**src/rtl/core_pkg.sv**
```systemverilog
// Shared fetch-stage types and constants for the RV32I front end.
// IFETCH_MISALIGN_EN adds a misaligned flag to the buffered fetch entry.
package core_pkg;

  localparam int unsigned XLEN   = 32;
  localparam int unsigned OP_LSB = 0;
  localparam int unsigned OP_MSB = 6;
  localparam int unsigned F3_LSB = 12;
  localparam int unsigned F3_MSB = 14;
  localparam int unsigned OP_W   = OP_MSB - OP_LSB + 1;
  localparam int unsigned F3_W   = F3_MSB - F3_LSB + 1;

  localparam logic [XLEN-1:0] NOP_INSTR = 32'h0000_0013;
  localparam logic [XLEN-1:0] PC_STEP   = 32'd4;
  localparam logic [XLEN-1:0] WORD_MASK = 32'hFFFF_FFFC;

  typedef enum logic [1:0] {
    BOOT  = 2'd0,
    RUN   = 2'd1,
    DRAIN = 2'd2
  } fetch_state_t;

  typedef struct packed {
`ifdef IFETCH_MISALIGN_EN
    logic            misaligned;
`endif
    logic [XLEN-1:0] pc;
    logic [XLEN-1:0] instr;
  } fetch_entry_t;

endpackage

```
**src/rtl/ifetch_fifo.sv**
```systemverilog
// Instruction buffer: power-of-two sync FIFO of fetch entries with flush.
// A flush may coincide with a push; the pushed entry becomes the only entry.
module ifetch_fifo
  import core_pkg::*;
#(
  parameter  int unsigned DEPTH = 2,
  localparam int unsigned CW    = $clog2(DEPTH + 1)
) (
  input  logic          clk,
  input  logic          rst_n,
  input  logic          flush,
  input  logic          push,
  input  fetch_entry_t  wdata,
  input  logic          pop,
  output fetch_entry_t  rdata,
  output logic [CW-1:0] count
);

  localparam int unsigned AW = $clog2(DEPTH);

  fetch_entry_t  mem [DEPTH];
  logic [AW-1:0] rd_ptr;
  logic [AW-1:0] wr_ptr;
  logic          do_pop;
  logic          do_push;

  // Pop is ignored on flush; push into a full buffer only alongside a pop.
  assign do_pop  = pop && (count != '0) && !flush;
  assign do_push = push && ((count != CW'(DEPTH)) || do_pop);
  assign rdata   = mem[rd_ptr];

  always_ff @(posedge clk or negedge rst_n) begin
    if (!rst_n) begin
      rd_ptr <= '0;
      wr_ptr <= '0;
      count  <= '0;
      for (int i = 0; i < int'(DEPTH); i++) begin
        mem[i] <= '0;
      end
    end else if (flush) begin
      rd_ptr <= '0;
      wr_ptr <= AW'(push);
      count  <= CW'(push);
      if (push) begin
        mem[0] <= wdata;
      end
    end else begin
      if (do_push) begin
        mem[wr_ptr] <= wdata;
        wr_ptr      <= wr_ptr + AW'(1);
      end
      if (do_pop) begin
        rd_ptr <= rd_ptr + AW'(1);
      end
      count <= count + CW'(do_push) - CW'(do_pop);
    end
  end

endmodule

```
**src/rtl/ifetch_unit.sv**
```systemverilog
// Instruction fetch stage: PC ownership, credit-limited imem requests, redirect drain.
// Optional IFETCH_MISALIGN_EN: misaligned redirect targets yield one flagged nop entry.
module ifetch_unit
  import core_pkg::*;
#(
  parameter logic [31:0] RESET_PC   = 32'h0000_0000,
  parameter int unsigned FIFO_DEPTH = 2
) (
  input  logic            clk,
  input  logic            rst_n,
  output logic            imem_req_valid,
  output logic [31:0]     imem_req_addr,
  input  logic            imem_req_ready,
  input  logic            imem_rsp_valid,
  input  logic [31:0]     imem_rsp_data,
  input  logic            redirect_valid,
  input  logic [31:0]     redirect_pc,
  output logic            id_valid,
  input  logic            id_ready,
  output logic [31:0]     id_instr,
  output logic [31:0]     id_pc,
  output logic [31:0]     id_pc_plus4,
  output logic [OP_W-1:0] id_op,
  output logic [F3_W-1:0] id_funct3
`ifdef IFETCH_MISALIGN_EN
  ,
  output logic            id_misaligned
`endif
);

  localparam int unsigned CW = $clog2(FIFO_DEPTH + 1);

  fetch_state_t  state;
  fetch_state_t  state_next;
  logic [31:0]   fetch_pc;
  logic [31:0]   fetch_pc_next;
  logic [31:0]   resp_pc;
  logic [31:0]   resp_pc_next;
  logic [CW-1:0] outstanding;
  logic [CW-1:0] outstanding_next;
  logic [CW-1:0] discard;
  logic [CW-1:0] discard_next;
  logic          halt;
  logic          halt_next;

  logic          redirect_take;
  logic          misalign_hit;
  logic          credit_ok;
  logic          req_fire;
  logic          rsp_take;
  logic          fifo_flush;
  logic          fifo_push;
  logic          fifo_pop;
  logic [CW-1:0] fifo_count;
  fetch_entry_t  push_entry;
  fetch_entry_t  head;
  fetch_entry_t  head_vis;

  assign redirect_take = redirect_valid && (state != BOOT);
`ifdef IFETCH_MISALIGN_EN
  assign misalign_hit  = redirect_take && (redirect_pc[1:0] != 2'b00);
`else
  assign misalign_hit  = 1'b0;
`endif

  // In-flight plus buffered instructions never exceed the buffer depth.
  assign credit_ok      = ((CW+1)'(outstanding) + (CW+1)'(fifo_count)) < (CW+1)'(FIFO_DEPTH);
  assign imem_req_valid = (state == RUN) && !halt && !redirect_valid && credit_ok;
  assign imem_req_addr  = fetch_pc;
  assign req_fire       = imem_req_valid && imem_req_ready;
  // Responses with nothing outstanding (e.g. leftovers from before reset) are ignored.
  assign rsp_take       = imem_rsp_valid && (outstanding != '0);

  always_comb begin
    state_next       = state;
    fetch_pc_next    = fetch_pc;
    resp_pc_next     = resp_pc;
    outstanding_next = outstanding + CW'(req_fire) - CW'(rsp_take);
    discard_next     = discard;
    halt_next        = halt;
    fifo_flush       = 1'b0;
    fifo_push        = 1'b0;
    push_entry       = '0;
    push_entry.pc    = resp_pc;
    push_entry.instr = imem_rsp_data;

    if (req_fire) begin
      fetch_pc_next = fetch_pc + PC_STEP;
    end

    // Redirect wins: flush, reload both PCs, drop everything still in flight.
    if (redirect_take) begin
      fifo_flush    = 1'b1;
      fetch_pc_next = redirect_pc & WORD_MASK;
      resp_pc_next  = redirect_pc & WORD_MASK;
      discard_next  = outstanding_next;
      halt_next     = misalign_hit;
      if (misalign_hit) begin
        fifo_push        = 1'b1;
        push_entry.pc    = redirect_pc;
        push_entry.instr = NOP_INSTR;
`ifdef IFETCH_MISALIGN_EN
        push_entry.misaligned = 1'b1;
`endif
      end
    end else if (rsp_take) begin
      if (discard != '0) begin
        discard_next = discard - CW'(1);
      end else begin
        fifo_push    = 1'b1;
        resp_pc_next = resp_pc + PC_STEP;
      end
    end

    case (state)
      BOOT:       state_next = RUN;
      RUN, DRAIN: state_next = (discard_next != '0) ? DRAIN : RUN;
      default:    state_next = BOOT;
    endcase
  end

  always_ff @(posedge clk or negedge rst_n) begin
    if (!rst_n) begin
      state       <= BOOT;
      fetch_pc    <= RESET_PC;
      resp_pc     <= RESET_PC;
      outstanding <= '0;
      discard     <= '0;
      halt        <= 1'b0;
    end else begin
      state       <= state_next;
      fetch_pc    <= fetch_pc_next;
      resp_pc     <= resp_pc_next;
      outstanding <= outstanding_next;
      discard     <= discard_next;
      halt        <= halt_next;
    end
  end

  assign fifo_pop = id_valid && id_ready;

  ifetch_fifo #(
    .DEPTH (FIFO_DEPTH)
  ) u_fifo (
    .clk   (clk),
    .rst_n (rst_n),
    .flush (fifo_flush),
    .push  (fifo_push),
    .wdata (push_entry),
    .pop   (fifo_pop),
    .rdata (head),
    .count (fifo_count)
  );

  // Decode sees zeros whenever the buffer is empty.
  assign id_valid    = (fifo_count != '0);
  assign head_vis    = id_valid ? head : '0;
  assign id_instr    = head_vis.instr;
  assign id_pc       = head_vis.pc;
  assign id_pc_plus4 = id_valid ? (head_vis.pc + PC_STEP) : '0;
  assign id_op       = head_vis.instr[OP_MSB:OP_LSB];
  assign id_funct3   = head_vis.instr[F3_MSB:F3_LSB];
`ifdef IFETCH_MISALIGN_EN
  assign id_misaligned = head_vis.misaligned;
`endif

endmodule

```
**config.mk**
```make
export PLATFORM = ihp-sg13g2
export DESIGN_NAME = ifetch_unit
export DESIGN_NICKNAME = d
export VERILOG_FILES = /design/src/rtl/core_pkg.sv /design/src/rtl/ifetch_fifo.sv /design/src/rtl/ifetch_unit.sv
export SDC_FILE = /design/constraint.sdc
export NUM_CORES = 1
export LEC_CHECK = 0
export ABC_AREA = 1
export BUFFER_PORTS_ARGS = -buffer_cell sg13g2_buf_4
export CAP_MARGIN = 25
export CORE_MARGIN = 18
export CORE_UTILIZATION = 50
export DETAILED_ROUTE_END_ITERATION = 12
export HOLD_SLACK_MARGIN = 0.06
export PLACE_DENSITY_LB_ADDON = 0.12
export SLEW_MARGIN = 40
export SYNTH_ARGS = -nofsm -noshare
export SYNTH_HDL_FRONTEND = slang
export SYNTH_SLANG_ARGS = --single-unit
```
**constraint.sdc**
```tcl
create_clock -name clk -period 3.6 [get_ports clk]
set_clock_uncertainty 0.2 [all_clocks]
set_input_delay 0.18 -clock clk [delete_from_list [all_inputs] [get_ports clk]]
set_output_delay 0.18 -clock clk [all_outputs]
set_load 0.02 [all_outputs]
```
==> results of run 1 <==
-- flip-flops by register name, summed over array words and instances (netlist names) --
signal	cells
u_fifo.count	2
outstanding	2
u_fifo.wr_ptr	1
u_fifo.rd_ptr	1
state	2
u_fifo.mem	124
discard	2
imem_req_addr	30
resp_pc	30
-- cell usage after synthesis --
library cell  count  area [um2]
nand4_1           9        98.0
inv_4             1        10.9
nor3_1           15         136
nand2b_1          7        63.5
nor2_1           62         450
a22oi_1          48         521
xor2_1           14         203
nand2_2           6        65.3
a21oi_2           1        14.5
a21oi_1         116        1050
o21ai_1         185        1680
buf_8             2        47.2
nand2_1         233        1690
nor2_2            1        10.9
nand3_1          54         490
nor2b_1           9        81.6
nor2b_2           3        38.1
tielo             1        7.26
a21o_1            1        12.7
and2_1            4        36.3
xnor2_1          24         348
buf_1            85         617
dfrbpq_1        194        9500
inv_1           176         958
nor4_1            2        21.8
nand3b_1          2        25.4
nor3_2           15         245
inv_2             4        29.0
-- layer usage --
metal / routed length, um / vias up / track usage (%)
Metal5: 0 / - / 0
Metal4: 549 / 0 / 0
Metal3: 18200 / 98 / 16.4
Metal2: 20800 / 4258 / 24.6
Metal1: - / 5061 / -
-- logic make-up (layout without fill, tap and decap cells) --
kind of cell,count (synthesis),after routing
buffers and inverters,268,648
flip-flops,194,194
XOR/XNOR,38,38
other,1,6
AND/OR/NAND/NOR,422,422
AO/OA/AOI/OAI,351,351
-- layout make-up --
| class | instances | area, um2 | area share, % |
|---|---|---|---|
| clock buffer | 49 | 1500 | 6.14 |
| clock inverter | 2 | 10.9 | 0.0445 |
| multi-input combinational | 811 | 7310 | 29.9 |
| sequential | 194 | 9510 | 38.8 |
| tie | 6 | 43.5 | 0.178 |
| timing repair buffer | 416 | 5100 | 20.8 |
| inverter | 181 | 998 | 4.08 |
-- through the flow --
step | hold slack [ns] | cells | worst slack [ns]
final | 0.0895 | 1659 | 0.238
after CTS | 0.0903 | 1646 | 0.00690
after global placement | 0.0767 | 1526 | 0.251
after detailed placement | 0.0801 | 1526 | 0.161
after floorplan | 0.0657 | 1279 | 0.742
after global routing | 0.101 | 1659 | -0.0133
-- power groups by stage --
| stage | logic [mW] | clock network, mW | registers (mW) |
|---|---|---|---|
| after floorplan | 1.86 | 0 | 4.63 |
| after global placement | 3.07 | 0 | 4.63 |
| after detailed placement | 3.14 | 0 | 4.65 |
| after CTS | 3.21 | 1.99 | 4.63 |
| after global routing | 3.57 | 2.09 | 4.70 |
| final | 3.21 | 1.97 | 4.63 |
-- worst paths after layout --
path,startpoint,endpoint,slack [ns],cells after the start
worst max-delay path,u_fifo.rd_ptr,id_pc_plus4[31],0.24,24
worst min-delay path,u_fifo.mem[20],u_fifo.mem[20],0.09,2
worst max register to register,resp_pc[4],resp_pc[31],0.54,16
worst min register to register,u_fifo.mem[20],u_fifo.mem[20],0.09,2
max in group asynchronous,rst_n,u_fifo.mem[20],2.02,6
min in group asynchronous,rst_n,resp_pc[22],0.17,2
-- worst register-to-register path, stage by stage, from the launching register on --
cell	delay [ns]
dfrbpq_1	0.17
inv_1	0.11
nor3_2	0.17
nand4_1	0.29
nor3_2	0.16
nand4_1	0.26
nor3_2	0.15
nand4_1	0.26
nor3_2	0.17
nand3_1	0.20
nor3_2	0.14
nand3_1	0.20
nor3_2	0.15
nand2_1	0.11
nand2_1	0.05
nand3_1	0.07
a21oi_1	0.08
-- timing repair --
item,CTS,global route
endpoints found under the hold margin,140,0
endpoints found under the setup margin,6,7
gates resized for setup,6,5
setup buffers,2,13
hold buffers,67,0
pin swaps,2,6
==> impl_metrics.json, run 1 <==
{
  "outcome": "finished with violations",
  "violations": "max-fanout violations",
  "grt_pass1_vias": 9699,
  "numPortBuffers": 201,
  "post_synth_num_cell_types": 28,
  "clockBufferDepth": 3,
  "slew-limit-headroom_pct": 86.7,
  "netlist_area_um2": 18500,
  "via_count": 9417,
  "area_growth_pct": 32.6,
  "finalSetupTns_ns": 0,
  "cp_slowest_stage_delay_ns": 0.22,
  "power.density_nw_per_um2": 401,
  "dp_hpwl_um": 30600,
  "worst_setup_path_start_kind": "flop",
  "maxCapViolations": 0,
  "avgSynthCellArea_um2": 14.5,
  "ir_worst_vdd_v": 0.0116,
  "swShare_pct": 29.8,
  "hold_violations": 0,
  "critPathMaxFanout": 7,
  "synth.area.mux_share_pct": 0,
  "syn_inst": 1274,
  "synth_compound_area_share_pct": 17.8,
  "drv_fanout": 1,
  "nFillCells": 1796,
  "post-route-period-util_pct": 93.4,
  "period_needed_ns": 3.36,
  "p_int_mw": 6.88,
  "die_w_um": 228,
  "fin_nets": 1729,
  "critPathRequiredTime_ns": 3.22,
  "cts_root_buf": "buf_8",
  "drt-total-wl_um": 39600,
  "worstSkewPairLatency_ns": 0.37,
  "fin_area_um2": 24500,
  "gr-total-overflow": 0,
  "clk_pin_slew_ns": 0.03,
  "synth_comb_area_leader": "simple AND/OR/NAND/NOR gates",
  "worst_path_max_delay_cell": "dfrbpq_2",
  "worst-path-buf-inv": 3,
  "worst_slew_pin_slew_ns": 0.334,
  "leakage_nw": 917,
  "fmax_ghz": 0.297,
  "cts_tree": "built",
  "hold_path.class": "reg2reg",
  "pwr-share-seq_pct": 47.2,
  "firstDrtPassIters": 5,
  "drc": 0,
  "dieArea_um2": 52000,
  "wl_per_cell_um": 23.8,
  "slew_violations": 0,
  "gp_congestion": 0.518,
  "synth_xor_area_share_pct": 2.99,
  "clkPwrFrac_pct": 20.1,
  "io_pins": 210,
  "drtAntennaViolNets": 0,
  "p_comb_share_pct": 32.7,
  "grt_max_degree": 17,
  "grt_usage_pct": 10.1,
  "place_area_um2": 21700,
  "ys_seq_area_share_pct": 51.5,
  "synth-simple-area-share_pct": 18.7,
  "final_cell_mix": "nand2_1, buf_4, dfrbpq_1",
  "num_rows": 50,
  "grt_pass1_wl_um": 62400,
  "die_y_um": 228,
  "post-route-util_pct": 67.6,
  "avgViaCountPerCell": 5.68,
  "final_common_cell": "nand2_1",
  "ys_seq_elements": 194,
  "cts_buffers": 49,
  "crit_chain": "buf_2 > o21ai_1 > nand2_2 > nor2_2 > and2_2 > nand2_2 > nor2b_2 > nand2_2 > nor2b_2 > nand2_2 > nor2b_2 > and2_2 > nand2_2 > nor2b_2 > nand2_2 > nor2_2 > nand2_2 > nor3_2 > nand4_1 > nor3_2 > buf_8 > nand3_1 > xnor2_1 > buf_4",
  "cts_sinks": 194,
  "setup_violations": 0,
  "antenna_found_initial": 0,
  "crit_top_cell": "nand2_2",
  "ctsHtreeMaxLevel": 5,
  "cp.arrival_ns": 2.98,
  "switchingPower_mw": 2.92,
  "drive_above_1_share_pct": 17.7,
  "path_class": "reg2out",
  "drt_iter0_markers": 465,
  "yosys_warnings": 1,
  "initial_core_util_pct": 51.0,
  "n_antenna_cell": 0,
  "n_tap_cell": 0,
  "cpLargestDelayFamily": "simple AND/OR/NAND/NOR gates",
  "fin_total_pwr_mw": 9.81,
  "cp-end-kind": "primary output",
  "design.core.area_um2": 36200
}
No activity file was read; power rests on OpenSTA's default activity.
==> inputs of run 2 (changes only) <==
PLACE_DENSITY = 0.74   (was not set)
PLACE_DENSITY_LB_ADDON = not set   (was 0.12)
==> run 2 against run 1 <==
The flow still finishes with violations (max-fanout violations). Core utilization rose by 0.46 points. Power increased by 0.57%. Largest cell class unchanged. Clock-buffer cell count is the same. Combinational power up 2%. Via count is 3.6% higher. Flip-flop and latch count is the same. Sequential power about the same.
==> impl_metrics.json, run 2 (synthesis gave the netlist of run 1 again) <==
{
  "wl_metal2_um": 21300,
  "grt_pass1_vias": 9961,
  "period_needed_ns": 3.52,
  "outcome": "finished with violations",
  "cts_root_buf": "buf_8",
  "grt_usage_pct": 10.2,
  "gr-total-overflow": 0,
  "rr_worst_depth": 16,
  "rr_startpoint": "imem_req_addr[2]",
  "final_cells": 1680,
  "gp_congestion": 0.520,
  "cts_sinks": 194,
  "io_pins": 210,
  "largest_register_ffs": 124,
  "maxCapViolations": 0,
  "hold_start": "u_fifo.mem[93]",
  "largest-register": "u_fifo.mem",
  "post-route-period-util_pct": 97.6,
  "fmax_ghz": 0.284,
  "cts_buffers": 49,
  "die_y_um": 228,
  "n_tap_cell": 0,
  "drt-total-wl_um": 40700,
  "firstDrtPassIters": 4,
  "area_growth_pct": 33.5,
  "initial_core_util_pct": 51.0,
  "drtAntennaViolNets": 0,
  "dieArea_um2": 52000,
  "hold_violations": 0,
  "cts_tree": "built",
  "n_antenna_cell": 0,
  "avgViaCountPerCell": 5.81,
  "cp_slowest_stage_delay_ns": 0.21,
  "grt_max_degree": 17,
  "violations": "max-fanout violations",
  "worstReg2RegEnd": "imem_req_addr[31]",
  "drive_above_1_share_pct": 17.6,
  "grt_pass1_wl_um": 64100,
  "drc": 0,
  "design.core.area_um2": 36200,
  "nFillCells": 1687,
  "ctsHtreeMaxLevel": 5,
  "path_class": "reg2out",
  "clockBufferDepth": 3,
  "critPathRequiredTime_ns": 3.22,
  "critPathMaxFanout": 6,
  "leakage_nw": 929,
  "numPortBuffers": 201,
  "drt_iter0_markers": 503,
  "worst_setup_path_start_kind": "flop",
  "setup_violations": 0,
  "metal4_wirelength_um": 1460,
  "worstSkewPairLatency_ns": 0.37,
  "hold_depth": 2,
  "finalSetupTns_ns": 0,
  "final_common_cell": "nand2_1",
  "clk_pin_slew_ns": 0.03,
  "cp-end-kind": "primary output",
  "drv_fanout": 1,
  "power.density_nw_per_um2": 400,
  "ir_worst_vdd_v": 0.00676,
  "worst_slew_pin_slew_ns": 0.356,
  "via_count": 9757,
  "r2r_setup_slack_ns": 0.50,
  "worst_path_max_delay_cell": "dfrbpq_2",
  "antenna_found_initial": 0,
  "die_w_um": 228,
  "num_rows": 50,
  "slew-limit-headroom_pct": 85.8,
  "crit_top_cell": "buf_1",
  "final_cell_mix": "nand2_1, buf_4, dfrbpq_1",
  "slew_violations": 0,
  "wl_per_cell_um": 24.2,
  "placedCellCount": 1529,
  "dp_hpwl_um": 30700,
  "fin_nets": 1750,
  "cp.arrival_ns": 3.14,
  "hold_path.class": "reg2reg",
  "min_to": "u_fifo.mem[93]",
  "dr_wl_metal3_um": 18000
}
-- run 2: changes by cell type in the layout (fill, tap and decap cells not counted) --
| cell | previous run | this run |
|---|---|---|
| nor3_1 | 15 | 13 |
| nor2_2 | 2 | 3 |
| buf_1 | 146 | 169 |
| nor2_1 | 61 | 60 |
| nor3_2 | 15 | 17 |
| a21oi_1 | 116 | 115 |
| buf_2 | 1 | 0 |
| dlygate4sd3_1 | 67 | 66 |
| a21oi_2 | 1 | 2 |
-- run 2: critical path, delay by kind of cell (launching register included) --
kind	cells	cell delay [ns]
compound gates	1	0.14
xor+xnor	1	0.10
flops	1	0.21
buf+inv	14	1.08
simple gates	14	1.23
-- run 2: worst max-delay path by stage --
stage	cells after the start	end	slack, ns	startpoint
floorplan	22	id_pc_plus4[28]	0.74	u_fifo.count[1]
global placement	24	id_pc_plus4[31]	0.31	u_fifo.rd_ptr
detailed placement	24	id_pc_plus4[31]	0.20	u_fifo.rd_ptr
CTS	23	id_pc_plus4[31]	0.01	u_fifo.rd_ptr
global route	30	id_pc_plus4[17]	-0.1	u_fifo.rd_ptr
finish	30	id_pc_plus4[17]	0.08	u_fifo.rd_ptr
-- run 2: what timing repair did --
item / 4_1_cts / 5_1_grt
hold endpoints to repair: 141 / 0
hold buffers: 66 / 0
pin swaps: 3 / 4
resized for setup: 5 / 11
endpoints found under the setup margin: 6 / 8
setup buffers: 9 / 25
-- run 2: per-layer routing --
| layer | GRT usage (%) | part of all wire [%] | vias up |
|---|---|---|---|
| Metal5 | 0 | 0.032 | - |
| Metal2 | 25.4 | 52 | 4424 |
| Metal3 | 16.1 | 44 | 224 |
| Metal4 | 0.295 | 3.6 | 3 |
| Metal1 | - | - | 5106 |
-- run 2: layout make-up --
cell class / instances / area (um2) / area share, %
sequential: 194 / 9510 / 38.6
clock inverter: 2 / 10.9 / 0.0442
tie: 6 / 43.5 / 0.177
multi-input combinational: 811 / 7340 / 29.8
inverter: 181 / 998 / 4.05
clock buffer: 49 / 1500 / 6.10
timing repair buffer: 437 / 5250 / 21.3
-- run 2: metrics by stage --
step	power [mW]	util [%]	hold WS (ns)	setup slack, ns	instance area, um2
6_report	9.87	68.1	0.0865	0.0848	24600
5_1_grt	10.4	68.1	0.0990	-0.0961	24600
4_1_cts	9.85	67.4	0.0806	0.0146	24400
3_5_place_dp	7.79	60.0	0.0812	0.197	21700
3_3_place_gp	7.70	60.0	0.0773	0.315	21700
2_1_floorplan	6.49	-	0.0657	0.742	18500
-- run 2: power breakdown --
part           switching, mW  total (mW)  internal (mW)
Sequential             0.358        4.63           4.27
Clock                  0.657        1.98           1.32
Combinational           1.95        3.26           1.31
==> inputs of run 3 (changes only) <==
BUFFER_PORTS_ARGS = not set   (was -buffer_cell sg13g2_buf_4)
DONT_BUFFER_PORTS = 1   (was not set)
PLACE_DENSITY = 0.67   (was 0.74)
SYNTH_HIERARCHICAL = 1   (was not set)
==> run 3 against run 2 <==
The run still ends with max-fanout violations unresolved. Combinational power is 4% lower. Critical endpoint is now id_pc_plus4[5]. Largest power group unchanged. Via count fell by 1.3%. Die area up 7.9%. Clock power is essentially flat. Register-to-register slack got worse by 0.14 ns. Setup slack lost 0.0082 ns. Area after synthesis up 9.5%.
==> impl_metrics.json, run 3 <==
{
  "outcome": "finished with violations",
  "violations": "max-fanout violations",
  "fin_nets": 1702,
  "fmax_ghz": 0.284,
  "final_common_cell": "nand2_1",
  "grt_max_degree": 199,
  "drive_above_1_share_pct": 7.09,
  "drc": 0,
  "area_growth_pct": 13.9,
  "netlist_area_um2": 20200,
  "cts_buffers": 49,
  "gp_congestion": 0.525,
  "design.core.area_um2": 39400,
  "worst_path_max_delay_cell": "dfrbpq_2",
  "netlist.area_leader.share_pct": 48.0,
  "synth_ff_type": "dfrbpq_1",
  "die_w_um": 237,
  "leakage_nw": 1170,
  "finalSetupTns_ns": 0,
  "syn_inst": 1420,
  "maxCapViolations": 0,
  "cp.arrival_ns": 3.14,
  "critPathRequiredTime_ns": 3.22,
  "ir_worst_vdd_v": 0.0106,
  "hold_path.class": "reg2reg",
  "cp-end-kind": "primary output",
  "drv_fanout": 5,
  "synth_largest_area_cell": "dfrbpq_1",
  "n_tap_cell": 0,
  "synthTopCellsByArea": "dfrbpq_1, nand2_1, o21ai_1, inv_1, a21oi_1",
  "dieArea_um2": 56200,
  "drtAntennaViolNets": 0,
  "io_pins": 210,
  "grt_pass1_vias": 9398,
  "n_antenna_cell": 0,
  "slew-limit-headroom_pct": 75.4,
  "synth_most_common_cell": "nand2_1",
  "r2r_setup_slack_ns": 0.36,
  "clockBufferDepth": 3,
  "cts_tree": "built",
  "firstDrtPassIters": 5,
  "grt_usage_pct": 8.91,
  "power.density_nw_per_um2": 435,
  "final_cell_mix": "nand2_1, inv_1, o21ai_1",
  "fin_total_pwr_mw": 10.0,
  "initial_core_util_pct": 51.2,
  "period_needed_ns": 3.52,
  "ctsHtreeMaxLevel": 5,
  "place_ws_ns": 0.184,
  "post-route-period-util_pct": 97.9,
  "via_count": 9628,
  "ys_seq_elements": 198,
  "ys_seq_area_share_pct": 48.0,
  "worst_slew_pin_slew_ns": 0.618,
  "placedCellCount": 1459,
  "gr-total-overflow": 0,
  "drt_iter0_markers": 509,
  "dp_hpwl_um": 28000,
  "numPortBuffers": 0,
  "fin_hold_ws_ns": 0.0865,
  "setup_violations": 0,
  "die_y_um": 237,
  "hold_violations": 0,
  "synth_common_cells": "nand2_1, inv_1, o21ai_1",
  "worst_setup_path_start_kind": "flop",
  "post-route-util_pct": 58.4,
  "cts_sinks": 198,
  "grt_pass1_wl_um": 60000,
  "critPathMaxFanout": 7,
  "final_cells": 1636,
  "num_rows": 52,
  "cp_slowest_stage_delay_ns": 0.22,
  "place_area_um2": 19800,
  "clk_pin_slew_ns": 0.03,
  "antenna_found_initial": 0,
  "avgViaCountPerCell": 5.89,
  "avgSynthCellArea_um2": 14.2,
  "largest_register_ffs": 128,
  "rsz0062_at_grt": "yes",
  "post_synth_num_cell_types": 31,
  "cts_root_buf": "buf_8",
  "largest-register": "u_fifo/mem",
  "nFillCells": 2133,
  "wl_per_cell_um": 24.0,
  "path_class": "reg2out",
  "drt-total-wl_um": 39300,
  "fin_ws_ns": 0.0766,
  "yosys_warnings": 4,
  "worstSkewPairLatency_ns": 0.37,
  "fin_area_um2": 23000,
  "crit_top_cell": "buf_1",
  "slew_violations": 0
}
-- run 3: changes by cell type in the layout (fill, tap and decap cells not counted), moves of 6 or more --
cell / before / now
buf_4: 201 / 0
inv_1: 178 / 253
nor2b_1: 8 / 56
nand2_1: 228 / 268
a21oi_1: 115 / 81
o21ai_1: 185 / 215
buf_2: 0 / 16
buf_1: 169 / 154
nor2_1: 60 / 70
xnor2_1: 24 / 16
nand3_1: 54 / 47
nor3_1: 13 / 7
xor2_1: 14 / 8
-- run 3: path summary, 6_finish.rpt --
kind | startpoint | endpoint | depth (start not counted)
setup / recovery | u_fifo/rd_ptr | id_pc_plus4[5] | 36
hold / removal | u_fifo/mem[47] | u_fifo/mem[47] | 2
setup reg to reg | imem_req_addr[2] | imem_req_addr[28] | 17
hold reg to reg | u_fifo/mem[47] | u_fifo/mem[47] | 2
max in group asynchronous | rst_n | u_fifo/mem[57] | 4
min in group asynchronous | rst_n | u_fifo/mem[92] | 1
-- run 3: cell type report --
type	count	area [um2]	area share, %
Multi-Input combinational cell	882	7830	34.0
Inverter	251	1370	5.97
Clock inverter	6	32.7	0.142
Tie cell	6	43.5	0.189
Timing Repair Buffer	244	2540	11.0
Sequential cell	198	9700	42.1
Clock buffer	49	1500	6.53
-- run 3: timing repair --
action / 4_1_cts / 5_1_grt
setup buffers: 8 / 41
setup endpoints to repair: 4 / 7
hold buffers: 69 / 4
endpoints found under the hold margin: 331 / 73
gates resized for setup: 4 / 9
pin swaps: 3 / 12
-- run 3: cell families after synthesis --
logic type      synth area share [%]
flops                           48.0
compound gates                  15.9
xor+xnor                        1.72
buf+inv                         13.4
simple gates                    20.9
other cells                   0.0359
-- run 3: routing by layer --
layer / vias to the layer above / GRT usage (%) / wire (um)
Metal3: 238 / 14.7 / 17900
Metal2: 4314 / 21.5 / 20000
Metal1: 5076 / - / -
Metal4: 0 / 0.155 / 1470
Metal5: - / 0 / 0
-- run 3: power by group --
group	switching, mW	total, mW	internal (mW)
combinational	2.04	3.12	1.08
sequential	0.489	4.88	4.39
clock	0.676	2.00	1.32
total	3.21	10.0	6.80
-- run 3: worst max-delay path, delay by kind of cell, from the launching register on --
kind,cells,cell delay [ns]
flip-flops,1,0.22
buffers and inverters,31,2.15
AO/OA/AOI/OAI,2,0.16
AND/OR/NAND/NOR,3,0.24
